===== config.mk =====
export PLATFORM = asap7
export DESIGN_NAME = msk_and_sched_flat
export DESIGN_NICKNAME = d
export VERILOG_FILES = /design/src/rtl/msk_and_sched_if.sv /design/src/rtl/msk_and_sched.sv /design/src/flat_wrapper.sv
export SDC_FILE = /design/constraint.sdc
export NUM_CORES = 1
export LEC_CHECK = 0
export ABC_AREA = 1
export BUFFER_PORTS_ARGS = -buffer_cell BUFx2_ASAP7_75t_R
export CAP_MARGIN = 10
export CORE_MARGIN = 1.5
export CORE_UTILIZATION = 50
export CORNER = WC
export CTS_CLUSTER_DIAMETER = 8
export DETAILED_ROUTE_END_ITERATION = 12
export PLACE_DENSITY = 0.74
export SETUP_SLACK_MARGIN = 2.0
export SKIP_LAST_GASP = 1
export SLEW_MARGIN = 20
export SYNTH_ARGS = -nofsm -noshare
export SYNTH_HDL_FRONTEND = slang
export SYNTH_SLANG_ARGS = --single-unit

===== constraint.sdc =====
# times in ps, capacitances in fF
create_clock -name clk -period 560 [get_ports clk]
set_clock_uncertainty 20 [all_clocks]
set_input_delay 168 -clock clk [delete_from_list [all_inputs] [get_ports clk]]
set_output_delay 168 -clock clk [all_outputs]
set_load 5 [all_outputs]

===== src/rtl/msk_and_sched_if.sv =====
// rtl/msk_and_sched_if.sv - requester, randomness and result handshakes of msk_and_sched
interface msk_and_sched_if #(
  parameter int d  = 2,
  parameter int TW = 4
);
  localparam int hpc2rnd = d * (d - 1) / 2;

  logic [1:0]         req_valid;
  logic [1:0]         req_ready;
  logic [2*d-1:0]     req_a;
  logic [2*d-1:0]     req_b;
  logic [2*d-1:0]     req_c;
  logic [2*TW-1:0]    req_tag;
  logic               rnd_valid;
  logic               rnd_ready;
  logic [hpc2rnd-1:0] rnd_in;
  logic               res_valid;
  logic               res_ready;
  logic [d-1:0]       res_data;
  logic [TW-1:0]      res_tag;
  logic               res_src;

  modport master (
    output req_valid, req_a, req_b, req_c, req_tag, rnd_valid, rnd_in, res_ready,
    input  req_ready, rnd_ready, res_valid, res_data, res_tag, res_src
  );

  modport slave (
    input  req_valid, req_a, req_b, req_c, req_tag, rnd_valid, rnd_in, res_ready,
    output req_ready, rnd_ready, res_valid, res_data, res_tag, res_src
  );
endinterface


===== src/rtl/msk_and_sched.sv =====
// rtl/msk_and_sched.sv - two-requester scheduler for a 2-cycle masked AND-XOR gadget
module msk_and_sched #(
  parameter int d  = 2,
  parameter int TW = 4
) (
  input  logic                       clk,
  input  logic                       rst_n,
  msk_and_sched_if.slave             bus,
  output logic [d-1:0]               g_inb,
  output logic [d-1:0]               g_ina,
  output logic [d-1:0]               g_inc,
  output logic [d-1:0]               g_inb_prev,
  output logic [d*(d-1)/2-1:0]       g_rnd,
  input  logic [d-1:0]               g_out,
  output logic                       busy
);
  localparam int hpc2rnd = d * (d - 1) / 2;

  logic          s1_valid_q, s1_valid_d, s2_valid_q, s2_valid_d;
  logic          s1_src_q, s1_src_d, s2_src_q, s2_src_d;
  logic [TW-1:0] s1_tag_q, s1_tag_d, s2_tag_q, s2_tag_d;
  logic [d-1:0]  s1_a_q, s1_a_d, s1_b_q, s1_b_d, s1_c_q, s1_c_d;
  logic          ptr_q, ptr_d;
  logic [1:0]    wr_ptr_q, wr_ptr_d, rd_ptr_q, rd_ptr_d;
  logic [2:0]    cnt_q, cnt_d;
  logic [d-1:0]  mem_data_q [4];
  logic [d-1:0]  mem_data_d [4];
  logic [TW-1:0] mem_tag_q [4];
  logic [TW-1:0] mem_tag_d [4];
  logic          mem_src_q [4];
  logic          mem_src_d [4];

  logic          win, issue, credit, push, pop;
  logic [3:0]    total;
  logic [d-1:0]  win_a, win_b, win_c;
  logic [TW-1:0] win_tag;

  always_comb begin
    win     = (&bus.req_valid) ? ptr_q : bus.req_valid[1];
    win_a   = win ? bus.req_a[d +: d] : bus.req_a[0 +: d];
    win_b   = win ? bus.req_b[d +: d] : bus.req_b[0 +: d];
    win_c   = win ? bus.req_c[d +: d] : bus.req_c[0 +: d];
    win_tag = win ? bus.req_tag[TW +: TW] : bus.req_tag[0 +: TW];

    bus.res_valid = rst_n && (cnt_q != 3'd0);
    pop           = bus.res_valid && bus.res_ready;
    push          = s2_valid_q;
    // Every issued op holds one of four slots from issue until it is popped.
    total  = {3'b0, s1_valid_q} + {3'b0, s2_valid_q} + {1'b0, cnt_q};
    credit = (total < 4'd4) || ((total == 4'd4) && pop);
    issue  = rst_n && (|bus.req_valid) && bus.rnd_valid && credit;

    bus.req_ready = issue ? (win ? 2'b10 : 2'b01) : 2'b00;
    bus.rnd_ready = issue;
    g_inb         = issue ? win_b : '0;
    g_rnd         = issue ? bus.rnd_in : '0;
    g_ina         = (rst_n && s1_valid_q) ? s1_a_q : '0;
    g_inc         = (rst_n && s1_valid_q) ? s1_c_q : '0;
    g_inb_prev    = (rst_n && s1_valid_q) ? s1_b_q : '0;

    bus.res_data = mem_data_q[rd_ptr_q];
    bus.res_tag  = mem_tag_q[rd_ptr_q];
    bus.res_src  = mem_src_q[rd_ptr_q];
    busy         = rst_n && (s1_valid_q || s2_valid_q || (cnt_q != 3'd0));

    s1_valid_d = issue;
    s1_src_d   = win;
    s1_tag_d   = issue ? win_tag : '0;
    s1_a_d     = issue ? win_a : '0;
    s1_b_d     = issue ? win_b : '0;
    s1_c_d     = issue ? win_c : '0;
    s2_valid_d = s1_valid_q;
    s2_src_d   = s1_src_q;
    s2_tag_d   = s1_tag_q;
    ptr_d      = issue ? ~win : ptr_q;

    mem_data_d = mem_data_q;
    mem_tag_d  = mem_tag_q;
    mem_src_d  = mem_src_q;
    wr_ptr_d   = wr_ptr_q;
    rd_ptr_d   = rd_ptr_q;
    if (push) begin
      mem_data_d[wr_ptr_q] = g_out;
      mem_tag_d[wr_ptr_q]  = s2_tag_q;
      mem_src_d[wr_ptr_q]  = s2_src_q;
      wr_ptr_d             = wr_ptr_q + 2'd1;
    end
    if (pop) rd_ptr_d = rd_ptr_q + 2'd1;
    cnt_d = cnt_q + {2'b0, push} - {2'b0, pop};
  end

  always_ff @(posedge clk) begin
    if (!rst_n) begin
      s1_valid_q <= 1'b0;
      s2_valid_q <= 1'b0;
      ptr_q      <= 1'b0;
      wr_ptr_q   <= 2'd0;
      rd_ptr_q   <= 2'd0;
      cnt_q      <= 3'd0;
    end else begin
      s1_valid_q <= s1_valid_d;
      s2_valid_q <= s2_valid_d;
      ptr_q      <= ptr_d;
      wr_ptr_q   <= wr_ptr_d;
      rd_ptr_q   <= rd_ptr_d;
      cnt_q      <= cnt_d;
    end
    s1_src_q   <= s1_src_d;
    s1_tag_q   <= s1_tag_d;
    s1_a_q     <= s1_a_d;
    s1_b_q     <= s1_b_d;
    s1_c_q     <= s1_c_d;
    s2_src_q   <= s2_src_d;
    s2_tag_q   <= s2_tag_d;
    mem_data_q <= mem_data_d;
    mem_tag_q  <= mem_tag_d;
    mem_src_q  <= mem_src_d;
  end

  no_push_at_full: assert property (@(posedge clk) disable iff (!rst_n)
    !(s2_valid_q && (cnt_q == 3'd4) && !pop));
endmodule


===== src/flat_wrapper.sv =====
// flat-port wrapper written by rule: the top's interface ports become plain ports
module msk_and_sched_flat 
#(
  parameter int d  = 2,
  parameter int TW = 4
)
  (clk, rst_n, g_inb, g_ina, g_inc, g_inb_prev, g_rnd, g_out, busy, bus_req_valid, bus_req_a, bus_req_b, bus_req_c, bus_req_tag, bus_rnd_valid, bus_rnd_in, bus_res_ready, bus_req_ready, bus_rnd_ready, bus_res_valid, bus_res_data, bus_res_tag, bus_res_src);
  msk_and_sched_if #(.d(d), .TW(TW)) bus_i ();
  input  logic clk;
  input  logic rst_n;
  output logic [d-1:0] g_inb;
  output logic [d-1:0] g_ina;
  output logic [d-1:0] g_inc;
  output logic [d-1:0] g_inb_prev;
  output logic [d*(d-1)/2-1:0] g_rnd;
  input  logic [d-1:0] g_out;
  output logic busy;
  input wire logic [$bits(bus_i.req_valid)-1:0] bus_req_valid;
  input wire logic [$bits(bus_i.req_a)-1:0] bus_req_a;
  input wire logic [$bits(bus_i.req_b)-1:0] bus_req_b;
  input wire logic [$bits(bus_i.req_c)-1:0] bus_req_c;
  input wire logic [$bits(bus_i.req_tag)-1:0] bus_req_tag;
  input wire logic [$bits(bus_i.rnd_valid)-1:0] bus_rnd_valid;
  input wire logic [$bits(bus_i.rnd_in)-1:0] bus_rnd_in;
  input wire logic [$bits(bus_i.res_ready)-1:0] bus_res_ready;
  output wire logic [$bits(bus_i.req_ready)-1:0] bus_req_ready;
  output wire logic [$bits(bus_i.rnd_ready)-1:0] bus_rnd_ready;
  output wire logic [$bits(bus_i.res_valid)-1:0] bus_res_valid;
  output wire logic [$bits(bus_i.res_data)-1:0] bus_res_data;
  output wire logic [$bits(bus_i.res_tag)-1:0] bus_res_tag;
  output wire logic [$bits(bus_i.res_src)-1:0] bus_res_src;
  assign bus_i.req_valid = bus_req_valid;
  assign bus_i.req_a = bus_req_a;
  assign bus_i.req_b = bus_req_b;
  assign bus_i.req_c = bus_req_c;
  assign bus_i.req_tag = bus_req_tag;
  assign bus_i.rnd_valid = bus_rnd_valid;
  assign bus_i.rnd_in = bus_rnd_in;
  assign bus_i.res_ready = bus_res_ready;
  assign bus_req_ready = bus_i.req_ready;
  assign bus_rnd_ready = bus_i.rnd_ready;
  assign bus_res_valid = bus_i.res_valid;
  assign bus_res_data = bus_i.res_data;
  assign bus_res_tag = bus_i.res_tag;
  assign bus_res_src = bus_i.res_src;
  msk_and_sched #(.d(d), .TW(TW)) u_core (.clk(clk), .rst_n(rst_n), .bus(bus_i), .g_inb(g_inb), .g_ina(g_ina), .g_inc(g_inc), .g_inb_prev(g_inb_prev), .g_rnd(g_rnd), .g_out(g_out), .busy(busy));
endmodule

===== asap7_excerpts/config.mk =====
# Excerpt of asap7/config.mk
# The design's config.mk overrides what is set with ?=.
export DONT_USE_CELLS          = *x1p*_ASAP7* *xp*_ASAP7*
export DONT_USE_CELLS          += SDF* ICG*
export IO_PLACER_H             ?= M4
export IO_PLACER_V             ?= M5
export MIN_ROUTING_LAYER       ?= M2
export MIN_CLK_ROUTING_LAYER   ?= M4
export MAX_ROUTING_LAYER       ?= M7

===== asap7_excerpts/tech.lef =====
# Excerpt of asap7/lef/asap7_tech_1x_201209.lef
LAYER M2
  TYPE ROUTING ;
  DIRECTION HORIZONTAL ;
  WIDTH 0.018 ;
  PITCH 0.045 0.036 ;
END M2
LAYER M3
  TYPE ROUTING ;
  DIRECTION VERTICAL ;
  PITCH 0.036 ;
  WIDTH 0.018 ;
END M3
LAYER M4
  TYPE ROUTING ;
  DIRECTION HORIZONTAL ;
  PITCH 0.048 ;
  WIDTH 0.024 ;
END M4
LAYER M5
  TYPE ROUTING ;
  DIRECTION VERTICAL ;
  PITCH 0.048 ;
  WIDTH 0.024 ;
END M5
LAYER M6
  TYPE ROUTING ;
  DIRECTION HORIZONTAL ;
  PITCH 0.064 ;
  WIDTH 0.032 ;
END M6
LAYER M7
  TYPE ROUTING ;
  DIRECTION VERTICAL ;
  PITCH 0.064 ;
  WIDTH 0.032 ;
  TYPE ROUTING ;
  DIRECTION VERTICAL ;
END M7
# Excerpt of asap7/lef/asap7sc7p5t_28_R_1x_220121a.lef
SITE asap7sc7p5t
  CLASS CORE ;
  SIZE 0.054 BY 0.270 ;
END asap7sc7p5t

===== asap7_excerpts/setRC.tcl =====
# Excerpt of asap7/setRC.tcl
# Resistance in kohm and capacitance in fF, per um of wire. Final timing uses extracted values instead.
set_layer_rc -layer M2 -resistance 4.62311E-02 -capacitance 1.84542E-01
set_layer_rc -layer M3 -resistance 3.63251E-02 -capacitance 1.53955E-01
set_layer_rc -layer M4 -resistance 2.03083E-02 -capacitance 1.89434E-01
set_layer_rc -layer M5 -resistance 1.93005E-02 -capacitance 1.71593E-01
set_layer_rc -layer M6 -resistance 1.18619E-02 -capacitance 1.76146E-01
set_layer_rc -layer M7 -resistance 1.25311E-02 -capacitance 1.47030E-01
set_wire_rc -signal -resistance 3.23151E-02 -capacitance 1.73323E-01
set_wire_rc -clock -resistance 5.13971E-02 -capacitance 1.44549E-01

===== asap7_excerpts/cells.lib =====
/* An excerpt, not the whole library; the values are those that the flow read. Cells: for some kinds
   of gate, the type with the most total area after synthesis of the first run. It also covers part
   of the worst setup path after synthesis of the first run. Delay tables are given for some arcs of
   that path, cut to the rows and columns near its slews and loads. Units and nominal conditions,
   the same in each file, are given once. Other cells, attributes and tables are omitted. */
/* asap7/lib/NLDM/asap7sc7p5t_AO_RVT_SS_nldm_211120.lib.gz */
library (asap7sc7p5t_AO_RVT_SS_nldm_211120) {
  delay_model : table_lookup;
  capacitive_load_unit (1,ff);
  leakage_power_unit : "1pW";
  time_unit : "1ps";
  voltage_unit : "1V";
  nom_temperature : 100;
  nom_voltage : 0.63;
  operating_conditions (PVT_0P63V_100C) {
    process : 1;
    temperature : 100;
    voltage : 0.63;
  }
  cell (AO21x1_ASAP7_75t_R) {
    area : 0.08748;
    leakage_power () {
      value : 1595.57;
    }
    pin (Y) {
      direction : output;
      function : "(A1 * A2) + (B)";
    }
    pin (A1) {
      direction : input;
      capacitance : 0.514506;
    }
    pin (A2) {
      direction : input;
      capacitance : 0.528252;
    }
    pin (B) {
      direction : input;
      capacitance : 0.529141;
    }
  }
}
/* asap7/lib/NLDM/asap7sc7p5t_INVBUF_RVT_SS_nldm_220122.lib.gz */
library (asap7sc7p5t_INVBUF_RVT_SS_nldm_211120) {
  lu_table_template (delay_template_7x7_x1) {
    variable_1 : input_net_transition;
    variable_2 : total_output_net_capacitance;
  }
  cell (BUFx12f_ASAP7_75t_R) {
    area : 0.26244;
    pin (Y) {
      direction : output;
      function : "A";
      timing () {
        related_pin : "A";
        timing_sense : positive_unate;
        timing_type : combinational;
        cell_rise (delay_template_7x7_x1) {
          index_1 ("20, 40, 80");
          index_2 ("11.52, 23.04");
          values ( \
            "30.3715, 37.3318", \
            "36.8993, 43.8158", \
            "46.1799, 53.2984" \
          );
        }
      }
    }
    pin (A) {
      direction : input;
      capacitance : 2.17579;
    }
  }
  cell (INVx1_ASAP7_75t_R) {
    area : 0.04374;
    leakage_power () {
      value : 707.158;
    }
    pin (Y) {
      direction : output;
      function : "!A";
      timing () {
        related_pin : "A";
        timing_sense : negative_unate;
        timing_type : combinational;
        cell_rise (delay_template_7x7_x1) {
          index_1 ("20, 40");
          index_2 ("0.72, 1.44");
          values ( \
            "15.21, 20.0288", \
            "20.1677, 26.8262" \
          );
        }
      }
    }
    pin (A) {
      direction : input;
      capacitance : 0.578766;
    }
  }
}
/* asap7/lib/NLDM/asap7sc7p5t_SEQ_RVT_SS_nldm_220123.lib */
library (asap7sc7p5t_SEQ_RVT_SS_nldm_220123) {
  cell (DFFHQNx1_ASAP7_75t_R) {
    area : 0.2916;
    leakage_power () {
      value : 3148.24;
    }
    pin (QN) {
      direction : output;
      function : "IQN";
    }
    pin (CLK) {
      direction : input;
      capacitance : 0.446638;
    }
    pin (D) {
      direction : input;
      capacitance : 0.524726;
    }
    ff (IQN,IQNN) {
      clocked_on : "CLK";
      next_state : "!D";
    }
  }
}
/* asap7/lib/NLDM/asap7sc7p5t_SIMPLE_RVT_SS_nldm_211120.lib.gz */
library (asap7sc7p5t_SIMPLE_RVT_SS_nldm_211120) {
  lu_table_template (delay_template_7x7_x1) {
    variable_1 : input_net_transition;
    variable_2 : total_output_net_capacitance;
  }
  cell (AND2x4_ASAP7_75t_R) {
    area : 0.1458;
    pin (Y) {
      direction : output;
      function : "(A * B)";
      timing () {
        related_pin : "A";
        timing_sense : positive_unate;
        timing_type : combinational;
        cell_rise (delay_template_7x7_x1) {
          index_1 ("10, 20, 40");
          index_2 ("2.88, 5.76, 11.52");
          values ( \
            "28.8074, 34.4233, 44.3912", \
            "31.4045, 37.017, 46.9902", \
            "36.2145, 41.8296, 51.7108" \
          );
        }
      }
    }
    pin (A) {
      direction : input;
      capacitance : 0.952813;
    }
    pin (B) {
      direction : input;
      capacitance : 0.914873;
    }
  }
  cell (NAND2x1_ASAP7_75t_R) {
    area : 0.08748;
    leakage_power () {
      value : 1019.9;
    }
    pin (Y) {
      direction : output;
      function : "(!A) + (!B)";
    }
    pin (A) {
      direction : input;
      capacitance : 0.924899;
    }
    pin (B) {
      direction : input;
      capacitance : 0.924444;
    }
  }
  cell (NOR2x1_ASAP7_75t_R) {
    area : 0.08748;
    leakage_power () {
      value : 1352.53;
    }
    pin (Y) {
      direction : output;
      function : "(!A * !B)";
    }
    pin (A) {
      direction : input;
      capacitance : 0.940205;
    }
    pin (B) {
      direction : input;
      capacitance : 0.955654;
    }
  }
  cell (NOR2x2_ASAP7_75t_R) {
    area : 0.1458;
    pin (Y) {
      direction : output;
      function : "(!A * !B)";
      timing () {
        related_pin : "A";
        timing_sense : negative_unate;
        timing_type : combinational;
        cell_rise (delay_template_7x7_x1) {
          index_1 ("40, 80, 160");
          index_2 ("1.44, 2.88");
          values ( \
            "21.93, 27.5243", \
            "26.4577, 33.5723", \
            "30.943, 40.4362" \
          );
        }
      }
    }
    pin (A) {
      direction : input;
      capacitance : 1.81013;
    }
    pin (B) {
      direction : input;
      capacitance : 1.92722;
    }
  }
}

Cells and area after synthesis of the first run, for the excerpt's cell types
cells by type
  library cell      number  area (µm²)
  DFFHQNx1          54      15.746
  AO21x1            60      5.249
  NOR2x1            29      2.537
  NAND2x1           21      1.837
  INVx1             33      1.443
  AND2x4            9       1.312
  BUFx12f           2       0.525
  NOR2x2            2       0.292
  other types (18)  77      8.106
  total             287     37.048

Worst setup path after synthesis of the first run, arc by arc
No wires, ideal clock.

launch
  kind = input to output
  arrival at the input port = 168.0 ps

arc by arc
  library cell  timing arc  edges         input slew (ps)  fanout  load (fF)  cell delay (ps)
  BUFx3         A -> Y      rise -> rise  0.0              6       5.50       29.7
  OAI21x1       B -> Y      rise -> fall  32.2             2       1.64       24.2
  INVx1         A -> Y      fall -> rise  27.3             1       1.17       20.4
  OAI21x1       B -> Y      rise -> fall  24.7             3       3.77       31.5
  NOR2x2        A -> Y      fall -> rise  43.6             2       2.62       27.0
  BUFx12f       A -> Y      rise -> rise  33.6             10      13.58      36.0
  AND2x4        A -> Y      rise -> rise  24.0             2       5.52       37.5

end of the path
  arrival time = 374.5 ps
  data required time = 372.0 ps
  setup slack = -2.5 ps

==> results of run 1 <==
-- layout make-up --
| type | instances | area share [%] |
|---|---|---|
| multi-input cells | 181 | 39.0 |
| repair buffers | 91 | 16.4 |
| flip-flops and latches | 54 | 34.6 |
| inverters | 35 | 3.58 |
| clock inverters | 1 | 0.224 |
| clock buffers | 7 | 2.21 |
| well taps | 62 | 3.97 |
-- power groups by stage --
stage | logic, mW | clock network (mW) | registers (mW)
6_report | 0.0768 | 0.0569 | 0.113
5_1_grt | 0.0806 | 0.0596 | 0.113
4_1_cts | 0.0760 | 0.0577 | 0.113
3_5_place_dp | 0.0700 | 0 | 0.116
3_3_place_gp | 0.0697 | 0 | 0.116
2_1_floorplan | 0.0600 | 0 | 0.114
-- logic make-up after synthesis --
kind of cell / count (synthesis)
XOR/XNOR: 1
AO/OA/AOI/OAI: 89
AND/OR/NAND/NOR: 90
adder cells (fa/ha/maj): 1
flip-flops: 54
buffers and inverters: 52
-- Yosys cell counts --
cell / count / area share [%]
AND2x2: 13 / 3.1
AND2x4: 9 / 3.5
AND3x1: 10 / 2.4
AND3x4: 2 / 1.1
AO21x1: 60 / 14
AOI21x1: 5 / 1.6
AOI22x1: 2 / 0.79
BUFx12f: 2 / 1.4
BUFx2: 5 / 0.98
BUFx3: 7 / 1.7
BUFx6f: 3 / 1.2
DFFHQNx1: 54 / 43
FAx1: 1 / 0.55
INVx1: 33 / 3.9
INVx2: 1 / 0.16
INVx3: 1 / 0.20
NAND2x1: 21 / 5.0
NAND2x2: 1 / 0.39
NAND3x1: 1 / 0.43
NOR2x1: 29 / 6.8
NOR2x2: 2 / 0.79
OA21x2: 10 / 2.8
OAI21x1: 12 / 3.8
OR2x2: 1 / 0.24
OR3x1: 1 / 0.24
XOR2x2: 1 / 0.43
-- what timing repair did --
item	in CTS	in global routing
resized for setup	36	4
setup buffers	14	5
pin swaps	9	1
endpoints found under the setup margin	15	21
gates cloned	1	0
-- sequential cells by signal, indices dropped and copies added (netlist names), 2 cells and up --
name and flops:
u_core.cnt_q 3, u_core.mem_data_q 8, u_core.mem_src_q 4, u_core.mem_tag_q 16, u_core.rd_ptr_q 2, u_core.s1_a_q 2
u_core.s1_b_q 2, u_core.s1_c_q 2, u_core.s1_tag_q 4, u_core.s2_tag_q 4, u_core.wr_ptr_q 2
-- metrics by stage --
step                      utilization (%)  setup WS (ps)  TNS, ps
final                                63.4          -40.4     -328
after global routing                 63.4          -58.3     -584
after CTS                            62.8          -43.3     -326
after detailed placement             58.6          -18.7    -40.0
after global placement               58.6          -13.4    -28.5
after floorplan                         -           2.83        0
-- routing by layer --
layer | share of wire [%] | vias up
M4 | 14 | 17
M2 | 37 | 1272
M6 | 0 | 0
M1 | - | 1073
M3 | 47 | 112
M5 | 2.5 | 0
M7 | 0 | -
-- worst min-delay path by stage --
stage / to
floorplan: u_core.s2_src_q
global placement: u_core.s2_tag_q[3]
detailed placement: u_core.s2_tag_q[2]
CTS: u_core.s2_tag_q[2]
global route: u_core.s2_tag_q[2]
finish: u_core.s2_tag_q[2]
-- worst max-delay path: cells and delay by family (launching register included) --
kind | cells | cell delay [ps]
flops | 1 | 137
simple gates | 4 | 122
buf+inv | 1 | 32
compound gates | 1 | 32
==> flow_summary.yaml, run 1 <==
outcome:
  outcome: "complete, but fails checks"
  violations: "setup timing"
drt:
  drc: 0
  detail_route.wl_per_cell_um: 1.47
  antenna_violating_nets_post_route: 0
  routedLengthm2_um: 233
  detailroute.via_count: 2474
  detail_route.iter0.violations: 76
  drt-vias-per-instance: 5.74
  wl_m3_um: 295
  firstDrtPassIters: 2
  route.m4.wl_um: 88
  totalWireLength_um: 634
power:
  netSwitchingFraction_pct: 29.9
  max-vdd-ir-drop_v: 0.00158
  power_uw: 246
  p_per_area_mw_per_mm2: 5410
  power_frac_seq_pct: 45.8
  power.share.clock_pct: 23.1
  power.static_leakage_nw: 629
  cellInternalPower_uw: 172
  power_frac_comb_pct: 31.2
  power_switching_uw: 73.8
layout:
  seqCellArea_um2: 15.8
  finish.cell_count_without_fillers: 431
  final_cell_mix: "BUFx2, AO21x1, DFFHQNx1, INVx1, NOR2x1"
  multi_input_comb_area_um2: 17.8
  mostFrequentLayoutCell: "BUFx2"
  layout.cell_area.non_filler_um2: 45.6
  flow.area_growth_from_synthesis_pct: 23.0
  fill_cells: 371
  diodes: 0
  design.final.nets: 398
  proportion_of_layout_cells_with_a_drive_suffix_above_1_pct: 39.0
clocking:
  cts.htree.levels: 2
  clockRootBuffer: "BUFx2"
  holdBufCountCts: 0
  cts-buffers-inserted: 5
  clk_pin_slew_ps: 73
  cts_num_sinks: 54
  clk_latency_ps: 88
  cts_tree: "done"
  clock_tree.buffer_depth: 2
synth:
  yosysWarningCount: 1
  synth_xor_area_share_pct: 0.433
  fraction_of_the_mapped_netlist_area_in_adder_cells_pct: 0.551
  synth-seq-cells: 54
  post_synth_and_or_nand_nor_area_fraction_pct: 24.0
  synth_compound_area_share_pct: 23.1
  synth.distinct_cells: 26
  dominant_combinational_cell_family_by_area_after_synthesis: "simple AND/OR/NAND/NOR gates"
  syn_nets: 317
  syn-instance-count: 287
  share_of_the_yosys_chip_area_belonging_to_registers_pct: 42.5
  synth_area_per_cell_um2: 0.129
  synth.cell_area_um2: 37.0
worst_setup_path:
  timing.rr.end: "u_core.cnt_q[1]"
  critical_path_class: "reg2out"
  setup.worst_path.start_class: "flop"
  timing.critical_path.required_ps: 372
  r2r.worst_path.cells: 8
  setup.reg_to_reg.worst_slack_ps: 95
  crit_path_end: "g_inb[1]"
  r2r-start: "u_core.cnt_q[2]"
  cp_slowest_stage_delay_ps: 137
  critical_path_arrival_ps: 412
  critical-path-slowest-cell: "DFFHQNx2"
  timing.critical_path.to_type: "output pin"
  critical_path.cell_chain: "NAND2x2 -> NAND2x1 -> OAI21x1 -> NOR2x2 -> AND2x4 -> BUFx4f"
  critPathLaunch: "u_core.cnt_q[2]"
  critPathMaxFanout: 6
timing:
  rsz0062_at_grt: "true"
  layout_setup_ws_ps: -40.4
  worst_pin_slew_ps: 204
  layout_min_cycle_time_ps: 600
  fmax_mhz: 1670
  slew_violations: 0
  final.hold.worst_slack_ps: 40.3
  hold_violations: 0
  period_share_pct: 107
  slew-limit-headroom_pct: 36.2
  finalSetupViolations: 15
placed_design:
  placed_cells: 403
  dp_hpwl_um: 467
  postPlaceCellArea_um2: 42.1
  gp_routability_congestion: 0.553
  io_buffers: 49
global_routing:
  grt.total_usage_pct: 5.86
  m3_demand_to_capacity_share_in_global_routing_pct: 11.6
  globalRoutem4Util_pct: 4.50
  m2_usage_pct: 11.0
  grt_start_max_net_pins: 18
  vias_in_the_first_global_route: 2374
  grt_pass1_wl_mm: 1.05
  grt-ovfl-total: 0
  busiest_layer: "M3"
die:
  row_count: 31
  chipHeight_um: 11.6
  chipWidth_um: 11.6
  initial_core_util_pct: 51.6
  core_area_um2: 71.9
  boundaryPins: 50
  dieArea_um2: 135
worst_hold_path:
  worstHoldStart: "u_core.s1_tag_q[2]"
  hold_depth: 1
  hold_class: "reg2reg"
run:
  drv_cap: 0
(Power assumes the default switching activity.)
==> run 2, diff against run 1 <==
--- a/config.mk
+++ b/config.mk
@@ -5,7 +5,6 @@
 export SDC_FILE = /design/constraint.sdc
 export NUM_CORES = 1
 export LEC_CHECK = 0
-export ABC_AREA = 1
 export BUFFER_PORTS_ARGS = -buffer_cell BUFx2_ASAP7_75t_R
 export CAP_MARGIN = 10
 export CORE_MARGIN = 1.5
==> run 2 against run 1 <==
Compared with the run above: first-iteration DRC count is 25% lower; via count is 2.7% lower; power is 16% higher; setup slack worse by 8.5 ps; register-to-register slack worse by 56 ps; count of clock-buffer cells in the layout is 1 lower; worst hold slack worse by 7.1 ps; routed wire length is 3.2% lower; flip-flop and latch count stayed put; die area is 1.7% lower; the flow still finishes with violations (setup timing); sequential share of layout area is 0.99 points higher; critical path type unchanged; core utilization is 1.0 points lower.
==> flow_summary.yaml, run 2 <==
die:
  dieArea_um2: 132
  chipWidth_um: 11.5
  boundaryPins: 50
  chipHeight_um: 11.5
  core_area_um2: 71.0
  row_count: 31
  initial_core_util_pct: 51.0
global_routing:
  vias_in_the_first_global_route: 2285
  m2_usage_pct: 12.2
  grt-ovfl-total: 0
  globalRoutem4Util_pct: 4.49
  busiest_layer: "M2"
  grt.total_usage_pct: 5.78
  m3_demand_to_capacity_share_in_global_routing_pct: 10.5
  grt_pass1_wl_mm: 1.02
  grt_start_max_net_pins: 18
run:
  drv_cap: 0
timing:
  worst_pin_slew_ps: 205
  layout_min_cycle_time_ps: 609
  slew-limit-headroom_pct: 35.9
  slew_violations: 0
  rsz0062_at_grt: "true"
  finalSetupViolations: 14
  final.setup.tns_ps: -417
  layout_setup_ws_ps: -48.9
  hold_violations: 0
  fmax_mhz: 1640
  period_share_pct: 109
synth:
  yosysWarningCount: 1
  synth.distinct_cells: 32
  cell_accounting_for_the_most_synthesized_area: "DFFHQNx1"
  synth.cell_area_um2: 36.2
  synth-seq-cells: 54
  synth_area_per_cell_um2: 0.130
  netlist_top_cells_area: "DFFHQNx1, OA21x2, NAND2x1"
  syn-instance-count: 278
  synth_flop_type: "DFFHQNx1"
  synth_most_common_cell: "DFFHQNx1"
  yosys.area.top_type_share_pct: 43.5
  yosys-top-cells-count: "DFFHQNx1, OA21x2, NAND2x1, INVx1, AND2x2"
  share_of_the_yosys_chip_area_belonging_to_registers_pct: 43.5
  syn_nets: 308
  async_flop_share_pct: 0
drt:
  drc: 0
  detailroute.via_count: 2406
  wl_m3_um: 267
  antenna_violating_nets_post_route: 0
  drt-vias-per-instance: 5.85
  totalWireLength_um: 614
  routedLengthm2_um: 245
  detail_route.iter0.violations: 57
  route.m4.wl_um: 87
  firstDrtPassIters: 2
  detail_route.wl_per_cell_um: 1.49
clocking:
  clk_pin_slew_ps: 78
  cts_num_sinks: 54
  clk_latency_ps: 89
  cts_tree: "done"
  clock_tree.buffer_depth: 2
  clockRootBuffer: "BUFx2"
  cts.htree.levels: 2
  cts-buffers-inserted: 5
layout:
  largest_registers: "u_core.mem_tag_q (16), u_core.mem_data_q (8)"
  finish.cell_count_without_fillers: 411
  final_cell_mix: "BUFx2, DFFHQNx1, OA21x2, NAND2x1, INVx1"
  diodes: 0
  largest_reg_flops: 16
  largest-register: "u_core.mem_tag_q"
  layout.cell_area.non_filler_um2: 44.3
  proportion_of_layout_cells_with_a_drive_suffix_above_1_pct: 49.6
  mostFrequentLayoutCell: "BUFx2"
  design.final.nets: 378
  fill_cells: 389
  flow.area_growth_from_synthesis_pct: 22.2
worst_setup_path:
  r2r.worst_path.cells: 9
  critical_path_class: "reg2out"
  timing.critical_path.required_ps: 372
  critPathMaxFanout: 6
  setup.worst_path.start_class: "flop"
  timing.critical_path.to_type: "output pin"
  critical_path_arrival_ps: 421
worst_hold_path:
  hold_depth: 1
  hold_class: "reg2reg"
placed_design:
  io_buffers: 49
  postPlaceCellArea_um2: 41.8
  placed_cells: 394
  dp_hpwl_um: 460
  gp_routability_congestion: 0.541
  preCtsSetupSlack_ps: -24.2
outcome:
  outcome: "complete, but fails checks"
  violations: "setup timing"
power:
  power.static_leakage_nw: 604
  p_per_area_mw_per_mm2: 6480
  max-vdd-ir-drop_v: 0.00197
run 2: changes by cell type after synthesis, moves of 5 or more:
cell,before,now
OA211x2,0,8
AO21x1,60,21
AOI21x1,5,0
NAND2x1,21,33
OA21x2,10,36
NOR2x1,29,17
AND2x4,9,1
OAI21x1,12,2
AND2x2,13,26
run 2: layer usage:
metal  vias up  part of all wire, %
M1        1029                    -
M2        1253                   40
M3         106                   43
M4          18                   14
M5           0                  2.3
M6           0                    0
M7           -                    0
run 2: critical path: stages (launching register included):
cell,delay [ps]
DFFHQNx1,120
OA31x2,60
OA22x2,50
AND2x4,37
OA21x2,30
BUFx6f,32
run 2: report_power, final:
part | internal (mW) | total (mW) | switching, mW | leakage, nW
combinational | 0.0627 | 0.117 | 0.0543 | 435
clock | 0.0150 | 0.0436 | 0.0285 | 12.1
sequential | 0.116 | 0.126 | 0.00986 | 156
run 2: worst paths after layout:
path                            from            endpoint  slack (ps)
setup / recovery     u_core.cnt_q[2]            g_inb[1]         -49
hold / removal    u_core.s1_tag_q[0]  u_core.s2_tag_q[0]          33
setup reg to reg     u_core.cnt_q[2]     u_core.cnt_q[2]          39
hold reg to reg   u_core.s1_tag_q[0]  u_core.s2_tag_q[0]          33
run 2: cell type report:
| cell class | count | area, um^2 | area share [%] |
|---|---|---|---|
| Multi-Input combinational cell | 176 | 17.7 | 39.9 |
| Sequential cell | 54 | 15.7 | 35.6 |
| Inverter | 33 | 1.50 | 3.39 |
| Clock buffer | 6 | 0.569 | 1.29 |
| Tap cell | 62 | 1.81 | 4.09 |
| Clock inverter | 2 | 0.190 | 0.428 |
| Timing Repair Buffer | 78 | 6.77 | 15.3 |
run 2: logic make-up after synthesis:
logic type | synth area share (%)
adder cells (fa/ha/maj) | 0.564
XOR/XNOR | 2.21
buffers and inverters | 8.13
flip-flops | 43.5
AND/OR/NAND/NOR | 25.3
AO/OA/AOI/OAI | 20.3
run 2: through the flow:
stage	utilization [%]	hold WS [ps]	total power, mW
after detailed placement	58.8	43.3	0.236
after global placement	58.8	42.8	0.235
after global routing	62.4	38.0	0.297
after floorplan	-	42.6	0.216
final	62.4	33.3	0.287
after CTS	61.8	34.4	0.285
run 2: what timing repair did:
item / in CTS / in global routing
cloned: 1 / 1
pin swaps: 4 / 3
hold buffers: 0 / 0
setup buffers: 5 / 2
setup endpoints to repair: 20 / 17
gates resized for setup: 27 / 9
==> run 3, diff against run 2 <==
==> constraint.sdc (replaced) <==
# times in ps, capacitances in fF
create_clock -name clk -period 740 [get_ports clk]
set_clock_uncertainty 20 [all_clocks]
set_input_delay 222 -clock clk [delete_from_list [all_inputs] [get_ports clk]]
set_output_delay 222 -clock clk [all_outputs]
set_load 5 [all_outputs]
==> run 3 against run 2 <==
Compared with the run above: the run now ends clean; non-clock buffer count is 24 lower; register-to-register slack better by 150 ps; count of clock-buffer cells in the layout up 1; first-iteration DRC count is 23% lower; sequential power shrank 24%; clock power shrank 22%; global-route usage decreased by 0.33 points; flip-flop and latch count is the same; cell area decreased by 6.7%; via count down 7.1%; core utilization shrank 4.2 points; critical path depth is 1 higher.
==> flow_summary.yaml, run 3 (synthesis gave the netlist of run 2 again) <==
placed_design:
  io_buffers: 49
  gp_routability_congestion: 0.547
  dp_hpwl_um: 435
drt:
  detail_route.iter0.violations: 44
  totalWireLength_um: 581
  detailroute.via_count: 2234
  drt-vias-per-instance: 5.79
  drc: 0
  antenna_violating_nets_post_route: 0
  detail_route.wl_per_cell_um: 1.51
  firstDrtPassIters: 2
layout:
  multi_input_comb_area_um2: 17.5
  proportion_of_layout_cells_with_a_drive_suffix_above_1_pct: 45.4
  mostFrequentLayoutCell: "BUFx2"
  fill_cells: 375
  design.final.nets: 354
  seqCellArea_um2: 15.7
  diodes: 0
  final_cell_mix: "BUFx2, DFFHQNx1, OA21x2, NAND2x1, INVx1"
  largest_registers: "u_core.mem_tag_q (16), u_core.mem_data_q (8)"
  largest-register: "u_core.mem_tag_q"
  largest_reg_flops: 16
  flow.area_growth_from_synthesis_pct: 14.0
timing:
  final.hold.worst_slack_ps: 33.4
  slew_violations: 0
  final.setup.tns_ps: 0
  period_share_pct: 95.3
  worst_pin_slew_ps: 206
  rsz0062_at_grt: "false"
  slew-limit-headroom_pct: 35.5
  fmax_mhz: 1420
  layout_min_cycle_time_ps: 705
  hold_violations: 0
  finalSetupViolations: 0
global_routing:
  grt_start_max_net_pins: 30
  grt-ovfl-total: 0
  vias_in_the_first_global_route: 2072
  grt.total_usage_pct: 5.45
  grt_pass1_wl_um: 962
power:
  p_per_area_mw_per_mm2: 5000
  max-vdd-ir-drop_v: 0.00123
  power.static_leakage_nw: 526
  power_uw: 207
worst_setup_path:
  critPathMaxFanout: 11
  critical_path_class: "in2out"
  timing.critical_path.to_type: "output pin"
  cp_slowest_stage_delay_ps: 55
  timing.critical_path.required_ps: 498
  r2r-start: "u_core.cnt_q[0]"
  setup.worst_path.start_class: "input port"
  critical_path.cell_chain: "BUFx2 -> OA211x2 -> OA21x2 -> AND2x4 -> OA21x2 -> BUFx2"
  critical-path-slowest-cell: "OA211x2"
  r2r.worst_path.cells: 8
  critical_path_arrival_ps: 463
  critPathLaunch: "rst_n"
outcome:
  outcome: "finished, final reports clean"
clocking:
  cts_tree: "done"
  cts.htree.levels: 2
  clockRootBuffer: "BUFx2"
  clk_pin_slew_ps: 70
  cts_resized: 0
  clock_tree.buffer_depth: 2
  clk_latency_ps: 85
  cts-buffers-inserted: 5
  cts_setup_buffers: 0
  cts_num_sinks: 54
  holdBufCountCts: 0
worst_hold_path:
  hold_class: "reg2reg"
  worstHoldStart: "u_core.s1_tag_q[3]"
  hold_depth: 1
die:
  dieArea_um2: 132
  boundaryPins: 50
  core_area_um2: 71.0
  row_count: 31
  chipWidth_um: 11.5
  initial_core_util_pct: 51.0
  chipHeight_um: 11.5
run:
  drv_cap: 0
run 3: cell type report:
class	instances	area share (%)
clock buffers	7	1.87
inverters	33	3.60
multi-input cells	176	42.4
flip-flops and latches	54	38.1
well taps	62	4.38
repair buffers	54	9.57
run 3: power by group:
part	internal [mW]	total [mW]	switching, mW
Sequential	0.0874	0.0961	0.00848
Clock	0.0144	0.0339	0.0195
Combinational	0.0388	0.0766	0.0375
run 3: metrics by stage:
step / worst slack (ps) / cells / util, % / cell area (um^2)
after floorplan: 79.5 / 278 / - / 36.2
after global placement: 35.7 / 379 / 57.1 / 40.5
after detailed placement: 35.4 / 379 / 57.1 / 40.5
after CTS: 34.0 / 386 / 58.2 / 41.3
after global routing: 13.4 / 386 / 58.2 / 41.3
final: 34.8 / 386 / 58.2 / 41.3
run 3: worst paths after layout:
check,slack [ps],endpoint
worst max register to register,193,u_core.cnt_q[2]
worst max-delay path,35,g_inb[0]
worst min-delay path,33,u_core.s2_tag_q[3]
worst min register to register,33,u_core.s2_tag_q[3]
run 3: worst max-delay path, delay by kind of cell:
family / cells / cell delay, ps
AOI/OAI and AO/OA: 3 / 126
buffers and inverters: 2 / 68
and+or+nand+nor: 1 / 44
run 3: routing by layer:
metal	routed length (um)	part of all wire [%]	GRT usage, %
M2	250	43	12.4
M7	0	0	0
M5	14	2.4	1.29
M6	0	0	0
M4	70	12	3.92
M3	245	42	9.34
